<file path="src/rtl/alu_pkg.sv">
// alu_pkg: constants shared by the issue stage and the ALU.
//   ALU opcodes (ADD..SRA), MIPS R-type funct codes, issue FSM state
//   encoding and the funct -> ALU opcode decoder.
package alu_pkg;

   localparam logic [2:0] ADD = 3'b000;
   localparam logic [2:0] SUB = 3'b001;
   localparam logic [2:0] AND = 3'b010;
   localparam logic [2:0] OR  = 3'b011;
   localparam logic [2:0] SRL = 3'b100;
   localparam logic [2:0] SRA = 3'b101;

   localparam logic [5:0] FUNCT_ADDU = 6'h21;
   localparam logic [5:0] FUNCT_SUBU = 6'h23;
   localparam logic [5:0] FUNCT_AND  = 6'h24;
   localparam logic [5:0] FUNCT_OR   = 6'h25;
   localparam logic [5:0] FUNCT_SRLV = 6'h06;
   localparam logic [5:0] FUNCT_SRAV = 6'h07;

   typedef enum logic [1:0] {
      S_IDLE = 2'd0,
      S_EXEC = 2'd1,
      S_WB   = 2'd2
   } state_t;

   typedef struct packed {
      logic       legal;
      logic       shift;   // operand swap: A=GPR[rt], B=GPR[rs][4:0]
      logic [2:0] op;
   } dec_t;

   // Illegal words decode to op=ADD (000) with legal=0.
   function automatic dec_t decode(input logic [31:0] w);
      dec_t d;
      d = '0;
      if (w[31:26] == 6'd0) begin
         unique case (w[5:0])
            FUNCT_ADDU: begin d.legal = 1'b1; d.op = ADD; end
            FUNCT_SUBU: begin d.legal = 1'b1; d.op = SUB; end
            FUNCT_AND:  begin d.legal = 1'b1; d.op = AND; end
            FUNCT_OR:   begin d.legal = 1'b1; d.op = OR;  end
            FUNCT_SRLV: begin d.legal = 1'b1; d.shift = 1'b1; d.op = SRL; end
            FUNCT_SRAV: begin d.legal = 1'b1; d.shift = 1'b1; d.op = SRA; end
            default: ;
         endcase
      end
      return d;
   endfunction

endpackage

</file>
<file path="src/rtl/alu_issue_if.sv">
// alu_issue_if: instruction handshake plus ALU operand/result bus.
//   master: upstream/ALU side (drives instr_valid, instr, alu_c)
//   slave : issue stage side (drives instr_ready, alu_a, alu_b, alu_op)
interface alu_issue_if;
   logic        instr_valid;
   logic        instr_ready;
   logic [31:0] instr;
   logic [31:0] alu_a;
   logic [31:0] alu_b;
   logic [2:0]  alu_op;
   logic [31:0] alu_c;

   modport master (output instr_valid, instr, alu_c,
                   input  instr_ready, alu_a, alu_b, alu_op);
   modport slave  (input  instr_valid, instr, alu_c,
                   output instr_ready, alu_a, alu_b, alu_op);
endinterface

</file>
<file path="src/rtl/alu_issue_grf.sv">
// grf: 32x32 general register file.
//   ra1/ra2/ra3 -> rd1/rd2/rd3 : combinational reads ($0 reads zero)
//   ld_*  : preload write request (caller qualifies with IDLE)
//   wb_*  : write-back request
//   reset : asynchronous active-low clear of every register
module grf (
   input  logic        clk,
   input  logic        reset,
   input  logic [4:0]  ra1,
   input  logic [4:0]  ra2,
   input  logic [4:0]  ra3,
   output logic [31:0] rd1,
   output logic [31:0] rd2,
   output logic [31:0] rd3,
   input  logic        ld_en,
   input  logic [4:0]  ld_addr,
   input  logic [31:0] ld_data,
   input  logic        wb_en,
   input  logic [4:0]  wb_addr,
   input  logic [31:0] wb_data
);

   logic [31:0] regs [32];
   logic        we;
   logic [4:0]  wa;
   logic [31:0] wd;

   // Preload is only possible in IDLE and write-back only in WB, so the
   // two requests never collide; WB is given priority for definiteness.
   always_comb begin
      we = ld_en | wb_en;
      wa = wb_en ? wb_addr : ld_addr;
      wd = wb_en ? wb_data : ld_data;
   end

   always_ff @(posedge clk or negedge reset) begin
      if (!reset) begin
         for (int unsigned i = 0; i < 32; i++) regs[i] <= '0;
      end else if (we && (wa != 5'd0)) begin
         regs[wa] <= wd;
      end
   end

   assign rd1 = (ra1 == 5'd0) ? '0 : regs[ra1];
   assign rd2 = (ra2 == 5'd0) ? '0 : regs[ra2];
   assign rd3 = (ra3 == 5'd0) ? '0 : regs[ra3];

endmodule

</file>
<file path="src/rtl/alu_issue.sv">
// alu_issue: serialized issue/write-back stage in front of the ALU.
//   clk, reset (async, active-low)
//   bus      : instr handshake in, ALU operands out, ALU result in
//   ld_*     : host preload of a GPR, honoured in IDLE only
//   wb_*     : write-back strobe/address/data, valid in WB
//   err      : one-cycle pulse in EXEC for an unsupported instruction
//   dbg_addr/dbg_data : combinational GPR read
// One instruction every 3 cycles: IDLE (accept) -> EXEC -> WB.
module alu_issue
   import alu_pkg::*;
(
   input  logic        clk,
   input  logic        reset,
   alu_issue_if.slave  bus,
   input  logic        ld_en,
   input  logic [4:0]  ld_addr,
   input  logic [31:0] ld_data,
   output logic        wb_en,
   output logic [4:0]  wb_addr,
   output logic [31:0] wb_data,
   output logic        err,
   input  logic [4:0]  dbg_addr,
   output logic [31:0] dbg_data
);

   state_t      state, state_nx;
   logic [31:0] ir;
   logic [31:0] res;
   dec_t        dec;
   logic [31:0] rs_data, rt_data;
   logic        accept;

   assign dec    = decode(ir);
   assign accept = bus.instr_valid && (state == S_IDLE);

   grf u_grf (
      .clk     (clk),
      .reset   (reset),
      .ra1     (ir[25:21]),
      .ra2     (ir[20:16]),
      .ra3     (dbg_addr),
      .rd1     (rs_data),
      .rd2     (rt_data),
      .rd3     (dbg_data),
      .ld_en   (ld_en && (state == S_IDLE)),
      .ld_addr (ld_addr),
      .ld_data (ld_data),
      .wb_en   (wb_en),
      .wb_addr (wb_addr),
      .wb_data (wb_data)
   );

   // State register
   always_ff @(posedge clk or negedge reset) begin
      if (!reset) state <= S_IDLE;
      else        state <= state_nx;
   end

   // Next-state logic
   always_comb begin
      state_nx = state;
      unique case (state)
         S_IDLE:  if (bus.instr_valid) state_nx = S_EXEC;
         S_EXEC:  state_nx = dec.legal ? S_WB : S_IDLE;
         S_WB:    state_nx = S_IDLE;
         default: state_nx = S_IDLE;
      endcase
   end

   // Outputs
   always_comb begin
      bus.instr_ready = (state == S_IDLE);
      err             = (state == S_EXEC) && !dec.legal;
      wb_en           = (state == S_WB);
      wb_addr         = wb_en ? ir[15:11] : '0;
      wb_data         = wb_en ? res : '0;
   end

   // Operand routing is driven from ir in every state; it only matters in EXEC.
   always_comb begin
      bus.alu_op = dec.op;
      if (dec.shift) begin
         bus.alu_a = rt_data;
         bus.alu_b = {27'd0, rs_data[4:0]};
      end else begin
         bus.alu_a = rs_data;
         bus.alu_b = rt_data;
      end
   end

   // Instruction and result registers
   always_ff @(posedge clk or negedge reset) begin
      if (!reset) begin
         ir  <= '0;
         res <= '0;
      end else begin
         if (accept) ir <= bus.instr;
         if ((state == S_EXEC) && dec.legal) res <= bus.alu_c;
      end
   end

endmodule

</file>
<file path="src/flat_wrapper.sv">
// flat-port wrapper written by rule: the top's interface ports become plain ports
module alu_issue_flat import alu_pkg::*;
  (clk, reset, ld_en, ld_addr, ld_data, wb_en, wb_addr, wb_data, err, dbg_addr, dbg_data, bus_instr_valid, bus_instr, bus_alu_c, bus_instr_ready, bus_alu_a, bus_alu_b, bus_alu_op);
  alu_issue_if bus_i ();
  input  logic clk;
  input  logic reset;
  input  logic ld_en;
  input  logic [4:0] ld_addr;
  input  logic [31:0] ld_data;
  output logic wb_en;
  output logic [4:0] wb_addr;
  output logic [31:0] wb_data;
  output logic err;
  input  logic [4:0] dbg_addr;
  output logic [31:0] dbg_data;
  input wire logic [$bits(bus_i.instr_valid)-1:0] bus_instr_valid;
  input wire logic [$bits(bus_i.instr)-1:0] bus_instr;
  input wire logic [$bits(bus_i.alu_c)-1:0] bus_alu_c;
  output wire logic [$bits(bus_i.instr_ready)-1:0] bus_instr_ready;
  output wire logic [$bits(bus_i.alu_a)-1:0] bus_alu_a;
  output wire logic [$bits(bus_i.alu_b)-1:0] bus_alu_b;
  output wire logic [$bits(bus_i.alu_op)-1:0] bus_alu_op;
  assign bus_i.instr_valid = bus_instr_valid;
  assign bus_i.instr = bus_instr;
  assign bus_i.alu_c = bus_alu_c;
  assign bus_instr_ready = bus_i.instr_ready;
  assign bus_alu_a = bus_i.alu_a;
  assign bus_alu_b = bus_i.alu_b;
  assign bus_alu_op = bus_i.alu_op;
  alu_issue u_core (.clk(clk), .reset(reset), .bus(bus_i), .ld_en(ld_en), .ld_addr(ld_addr), .ld_data(ld_data), .wb_en(wb_en), .wb_addr(wb_addr), .wb_data(wb_data), .err(err), .dbg_addr(dbg_addr), .dbg_data(dbg_data));
endmodule
</file>
<file path="config.mk">
export PLATFORM = asap7
export DESIGN_NAME = alu_issue_flat
export DESIGN_NICKNAME = d
export VERILOG_FILES = /design/src/rtl/alu_pkg.sv /design/src/rtl/alu_issue_if.sv /design/src/rtl/alu_issue_grf.sv /design/src/rtl/alu_issue.sv /design/src/flat_wrapper.sv
export SDC_FILE = /design/constraint.sdc
export NUM_CORES = 2
export LEC_CHECK = 0
export BUFFER_PORTS_ARGS = -buffer_cell BUFx4_ASAP7_75t_R
export CELL_PAD_IN_SITES_DETAIL_PLACEMENT = 0
export CELL_PAD_IN_SITES_GLOBAL_PLACEMENT = 1
export CORE_MARGIN = 1
export CORE_UTILIZATION = 31
export CORNER = TC
export CTS_CLUSTER_DIAMETER = 8
export DETAILED_ROUTE_END_ITERATION = 16
export GPL_TIMING_DRIVEN = 0
export PLACE_DENSITY = 0.63
export SYNTH_ARGS = -nofsm -noshare
export SYNTH_HDL_FRONTEND = slang
export SYNTH_HIERARCHICAL = 1
export SYNTH_MINIMUM_KEEP_SIZE = 0
export SYNTH_SLANG_ARGS = --single-unit
</file>
<file path="constraint.sdc">
# times in ps, capacitances in fF
create_clock -name clk -period 1180 [get_ports clk]
set_clock_uncertainty 10 [all_clocks]
set_input_delay 177 -clock clk [delete_from_list [all_inputs] [get_ports clk]]
set_output_delay 177 -clock clk [all_outputs]
set_load 1 [all_outputs]
</file>
# [After elaboration in Yosys (flattened, before gate mapping)]
# Index checks and enable logic that the tools add are counted.
[op_classes] addsub=0 multipliers=0 n_div=0 magnitude_cmp=5 n_eq_ne=9 n_shift=0 n_mux=28 bitwise_logic=5 n_reduce_logical=15
[ops] operator="$bwmux 1024" n=1
[ops] operator="$bmux 32 s5" n=3
[ops] operator="$mux 32" n=14
[ops] operator="$demux 32 s5" n=1
[ops] operator="$eq 6x6->1 const B" n=4
[ops] operator="$ge 6x6->1 const B" n=4
[ops] operator="$not 5->6" n=4
[ops] operator="$logic_not 5->1" n=3
[ops] operator="$mux 5" n=3
[ops] operator="$pmux 3 s5" n=1
[ops] operator="$eq 6x3->1 const B" n=2
[ops] operator="$logic_and 1x1->1" n=6
[ops] operator="$logic_not 6->1" n=1
[ops] operator="$lt 6x1->1 const B" n=1
[ops] operator="$reduce_or 6->1" n=1
[ops] operator="$reduce_bool 5->1" n=1
[ops] operator="$mux 2" n=2
[ops] operator="$pmux 2 s2" n=1
[ops] operator="$eq 2x1->1 const B" n=1
[ops] operator="$eq 2x2->1 const B" n=1
[ops] operator="$logic_not 2->1" n=1
[ops] operator="$mux 1" n=2
[ops] operator="$ne 2x2->1 const B" n=1
[ops] operator="$reduce_or 2->1" n=1
[ops] operator="2 further kinds" n=2
[totals] ff_bits=1090 latch_bits=0 ramBits=0 romBits=0 out_inout_bits=139 word_cells=97 n_memories=0

# [Longest topological paths before layout]
[depth] depth_word=9 mapped_depth=15 mapped_depth_nobuf=9

# [By module]
# Netlist, hierarchy kept.
[modules_own_cells] mod="grf" instances=1 cells_each=8709 area_each_um2=1085.539
[modules_own_cells] mod="alu_issue" instances=1 cells_each=392 area_each_um2=54.471

# [Worst setup path after synthesis]
# OpenSTA, ideal clock, no wires.
[synth_path] kind="in2out" start="input port dbg_addr[0]" end="output port dbg_data[15]" t_arrival_ps=405.2 setup_slack_ps=587.8 path_stages=8 n_path_buf=4 cell_sequence="BUFx3 > BUFx6f > BUFx3 > BUFx2 > OA211x2 > OR3x1 > AO33x2 > OR2x2"
[synth_between] elab_chain_len=5 word_cells_on_any_way=6 cone_classes="mux: 4; bitwise: 1; reduce/logical: 1"
[synth_lines] element="start, declared" line_no="flat_wrapper.sv:14" text="input logic [4:0] dbg_addr;"
[synth_lines] element="$not 5->6 (not written as such)" line_no="alu_issue_grf.sv:46" text="assign rd3 = (ra3 == 5'd0) ? '0 : regs[ra3];"
[synth_lines] element="$bmux 32 s5" line_no="alu_issue_grf.sv:46"
[synth_lines] element="$mux 32 (not written as such) (2 in a row)" line_no="alu_issue_grf.sv:46"
[synth_lines] element="$mux 32 *" line_no="alu_issue_grf.sv:46"
[synth_lines] element="end, declared" line_no="flat_wrapper.sv:15" text="output logic [31:0] dbg_data;"
# Mark *: on every way between the ends. The rest lies on a longest branch, timed or not. The select of a mux whose other input is x is not followed.

# [Final worst setup path]
[layout_path] start="register u_core.ir[17]" end="output port bus_alu_a[5]"
[layout_between] elab_chain_len=6 word_cells_on_any_way=7 cone_classes="mux: 5; bitwise: 1; reduce/logical: 1"
[layout_lines] element="start, declared" line_no="alu_issue.sv:27" text="logic [31:0] ir;"
[layout_lines] element="start signal, assigned" line_no="alu_issue.sv:97" text="if (accept) ir <= bus.instr;"
[layout_lines] element="$not 5->6 (not written as such)" line_no="alu_issue_grf.sv:45" text="assign rd2 = (ra2 == 5'd0) ? '0 : regs[ra2];"
[layout_lines] element="$bmux 32 s5" line_no="alu_issue_grf.sv:45"
[layout_lines] element="$mux 32 (not written as such) (2 in a row)" line_no="alu_issue_grf.sv:45"
[layout_lines] element="$mux 32 *" line_no="alu_issue_grf.sv:45"
[layout_lines] element="net u_core.rt_data[5]" line_no="alu_issue.sv:30" text="logic [31:0] rs_data, rt_data;"
[layout_lines] element="$mux 32 *" line_no="alu_issue.sv:82" text="if (dec.shift) begin"
[layout_lines] element="end, declared" line_no="flat_wrapper.sv:20" text="output wire logic [$bits(bus_i.alu_a)-1:0] bus_alu_a;"
# The timed path passes the listed nets; every way through them passes the cells marked *. The select of a mux whose other input is x is not followed.

==> metrics.yaml <==
outcome:
  status: "finished, violations left"
  failed_checks: "max-slew violations"
power:
  power.combinational.fraction_pct: 39.6
  switchingPower_mw: 2.049
  ir_drop_uv: 2202
  internal-power_mw: 3.136
  net_switching_fraction_of_the_power_pct: 39.51
  power.density_cell_area_nw_per_um2: 3973
  total_power_mw: 5.186
  leakage_nw: 1025
  sequentialPowerShare_pct: 28.7
  pwr-share-clk_pct: 31.7
global_route:
  grt_max_degree: 126
  grt_pass1_vias: 89155
  grt.overflow.total: 0
  groute.usage.overall_pct: 20.99
  grt_pass1_wl_um: 88120
route:
  drt_first_iter_violations: 4255
  routed_wirelength_um: 72200
  ant_nets: 0
  dr.pass1.iters: 8
  wl_per_cell_um: 6.398
  drt-vias-per-instance: 10.59
  post-route-drc-count: 0
  num_vias: 119456
clocking:
  ctsRootBufferMaster: "BUFx16f_ASAP7_75t_R"
  postCtsHoldBufs: 0
  ctsResizeCount: 0
  cts-htree-levels: 3
  worst_skew_pair.late_latency_ps: 124
  worst_setup_hold_path_clk_slew_ps: 14
  post-cts-setup-buffer-count: 0
  number_of_buffers_inserted_during_clock_tree_synthesis: 109
  tritoncts: "done"
  clock_tree.buffer_depth: 3
  numClockSinks: 1053
sta:
  worst_setup_slack_final_ps: 225.0
  final_hold_viol_count: 0
  layout_worst_path_cycle_share_pct: 80.93
  unrepaired_setup_endpoints_after_global_routing: "false"
  period_minus_slack_ps: 955.0
  finalSetupViolCount: 0
  max_freq_mhz: 1047
  timing.setup.tns_ps: 0
  worst_slew_pin_slew_ps: 354.6
  timing_max_transition_violations_final: 37
  slew-limit-headroom_pct: -10.81
worst_setup_path:
  rr_startpoint: "u_core/state[1]"
  rr_endpoint: "u_core/u_grf/regs[684]"
  timing_worst_setup_path_type: "reg2out"
  crit_arrival_ps: 768
  critical_path_peak_fanout: 10
  cp-start-kind: "flip-flop"
  worstSetupEndpointType: "primary output"
  r2r_cells: 13
  reg2reg_slack_ps: 506
  cp.required_ps: 993
logic_synthesis:
  seq_cells_post_synth: 1053
  async_reset_ff_share_pct: 100.0
  adder_and_majority_gate_portion_of_the_synthesized_area_pct: 0
  post_synth_and_or_nand_nor_area_fraction_pct: 22.51
  synthesized_area_fraction_occupied_by_ao_oa_aoi_and_oai_cells_pct: 33.28
  distinct_cells_synth: 41
  post_synth_inst_count: 9101
  synthesis.yosys.warnings: 34
  synthXorXnorAreaFrac_pct: 0.02942
  ys_seq_area_share_pct: 35.01
  synth.avg_cell_area_um2: 0.1253
  dominant_combinational_cell_family_by_area_after_synthesis: "compound AO/OA/AOI/OAI gates"
  mappedNetlistArea_um2: 1140
  predominant_post_synthesis_flop_cell: "DFFASRHQNx1_ASAP7_75t_R"
floorplanning:
  top_level_ports: 249
  die_y_um: 62.64
  floorplan.core_area_um2: 3664
  dieArea_um2: 3924
  die-width_um: 62.64
  rows: 224
  start_util_pct: 31.11
cells_and_area:
  post_route_cells_drive_above_1_share_pct: 41.09
  ff_latch_area_um2: 399.2
  num-fill-cells: 17994
  final_core_utilization_pct: 35.62
  layout.nets: 10624
  area_delta_synth_final_pct: 14.49
  multi_input_comb_area_um2: 636.3
  antenna_cells: 0
  post_route_cell_area_um2: 1305
hold_path:
  worst_hold_class: "in2async"
placement:
  hpwl_detailed_um: 55880
  placed_area_um2: 1235
  place_worst_setup_slack_ps: 399.8
  port_buffers: 240
  place_congestion: 0.7943
flow_run:
  cap_violations: 0
state kept, by name, indices dropped and copies added (netlist names):
name / flops
u_core/ir: 27
u_core/res: 32
u_core/state: 2
u_core/u_grf/regs: 992
placed cells by master (no fill, tap or decap), types with 32 or more instances in the layout:
cell                        n
AND2x2_ASAP7_75t_R        278
BUFx3_ASAP7_75t_R         139
BUFx4_ASAP7_75t_R         239
AO21x1_ASAP7_75t_R        761
AOI21x1_ASAP7_75t_R        34
OR3x1_ASAP7_75t_R         199
OA21x2_ASAP7_75t_R       1298
OA211x2_ASAP7_75t_R      1226
DFFASRHQNx1_ASAP7_75t_R  1053
AO32x1_ASAP7_75t_R         38
OR4x1_ASAP7_75t_R         217
AO221x1_ASAP7_75t_R        56
NAND2x1_ASAP7_75t_R      1847
OR2x2_ASAP7_75t_R          48
AO21x2_ASAP7_75t_R         48
TIEHIx1_ASAP7_75t_R      1053
BUFx2_ASAP7_75t_R         790
NOR2x1_ASAP7_75t_R        112
BUFx24_ASAP7_75t_R        119
INVx1_ASAP7_75t_R         631
AND3x1_ASAP7_75t_R        148
AOI221x1_ASAP7_75t_R       32
power groups by stage:
stage	Clock [mW]	Combinational, mW	Sequential [mW]
final	1.65	2.05	1.49
after global routing	1.68	2.03	1.49
after CTS	1.64	1.94	1.48
after detailed placement	0	1.93	1.50
after global placement	0	1.92	1.53
after floorplan	0	1.38	1.43
worst max-delay path by stage:
stage | end | depth (start not counted) | start
after CTS | bus_alu_b[3] | 11 | u_core/ir[17]
after global placement | u_core/u_grf/regs[965] | 1 | reset
final | bus_alu_a[5] | 10 | u_core/ir[17]
after detailed placement | dbg_data[9] | 9 | dbg_addr[1]
after global routing | bus_alu_b[3] | 11 | u_core/ir[17]
after floorplan | dbg_data[15] | 8 | dbg_addr[0]
layout make-up:
class                           count  area share, %
Multi-Input combinational cell   6441          48.75
Sequential cell                  1053          30.58
Buffer                            970          5.869
Clock buffer                      118          3.740
Tie cell                         1053          3.529
Timing Repair Buffer              251          2.255
Inverter                          635          2.134
Clock inverter                     89          1.635
Tap cell                          674          1.506
layer usage:
metal	vias up	global-route usage (%)	wire length, um
M7	-	0.07015	55
M6	24	0.5751	522
M5	453	10.79	6442
M4	3733	18.43	15420
M3	16137	38.31	30590
M2	65628	36.81	19170
M1	33481	-	-
stage by stage:
stage / cells / hold slack [ps]
finish: 11284 / 50.78
global route: 11284 / 45.37
CTS: 11284 / 16.59
detailed placement: 11077 / 60.43
global placement: 11066 / 60.46
floorplan: 10152 / 58.41
logic make-up after synthesis:
| family | Yosys count |
|---|---|
| other | 2 |
| AO/OA/AOI/OAI | 3559 |
| flip-flops | 1053 |
| XOR/XNOR | 2 |
| AND/OR/NAND/NOR | 2880 |
| buffers and inverters | 1605 |
synth_stat cells, types with 38 or more instances:
cell / number / area share (%)
OR3x1_ASAP7_75t_R: 199 / 1.5
INVx1_ASAP7_75t_R: 631 / 2.4
AO21x2_ASAP7_75t_R: 48 / 0.43
BUFx2_ASAP7_75t_R: 786 / 5.0
AO221x1_ASAP7_75t_R: 56 / 0.72
AND3x1_ASAP7_75t_R: 148 / 1.1
OA211x2_ASAP7_75t_R: 1226 / 13
BUFx3_ASAP7_75t_R: 139 / 1.1
AND2x2_ASAP7_75t_R: 278 / 2.1
AO32x1_ASAP7_75t_R: 38 / 0.39
AO21x1_ASAP7_75t_R: 761 / 5.8
NOR2x1_ASAP7_75t_R: 112 / 0.86
OA21x2_ASAP7_75t_R: 1298 / 12
OR2x2_ASAP7_75t_R: 48 / 0.37
NAND2x1_ASAP7_75t_R: 1847 / 14
DFFASRHQNx1_ASAP7_75t_R: 1053 / 35
OR4x1_ASAP7_75t_R: 217 / 1.9
critical path, stage by stage (launching register included):
cell	delay (ps)
DFFASRHQNx1_ASAP7_75t_R	64
INVx1_ASAP7_75t_R	70
BUFx2_ASAP7_75t_R	65
AND2x2_ASAP7_75t_R	53
BUFx2_ASAP7_75t_R	64
BUFx2_ASAP7_75t_R	69
AOI221x1_ASAP7_75t_R	55
AO221x1_ASAP7_75t_R	58
OA21x2_ASAP7_75t_R	37
AO21x2_ASAP7_75t_R	32
BUFx4_ASAP7_75t_R	26
Note: power is estimated with default switching activity, not from simulation.
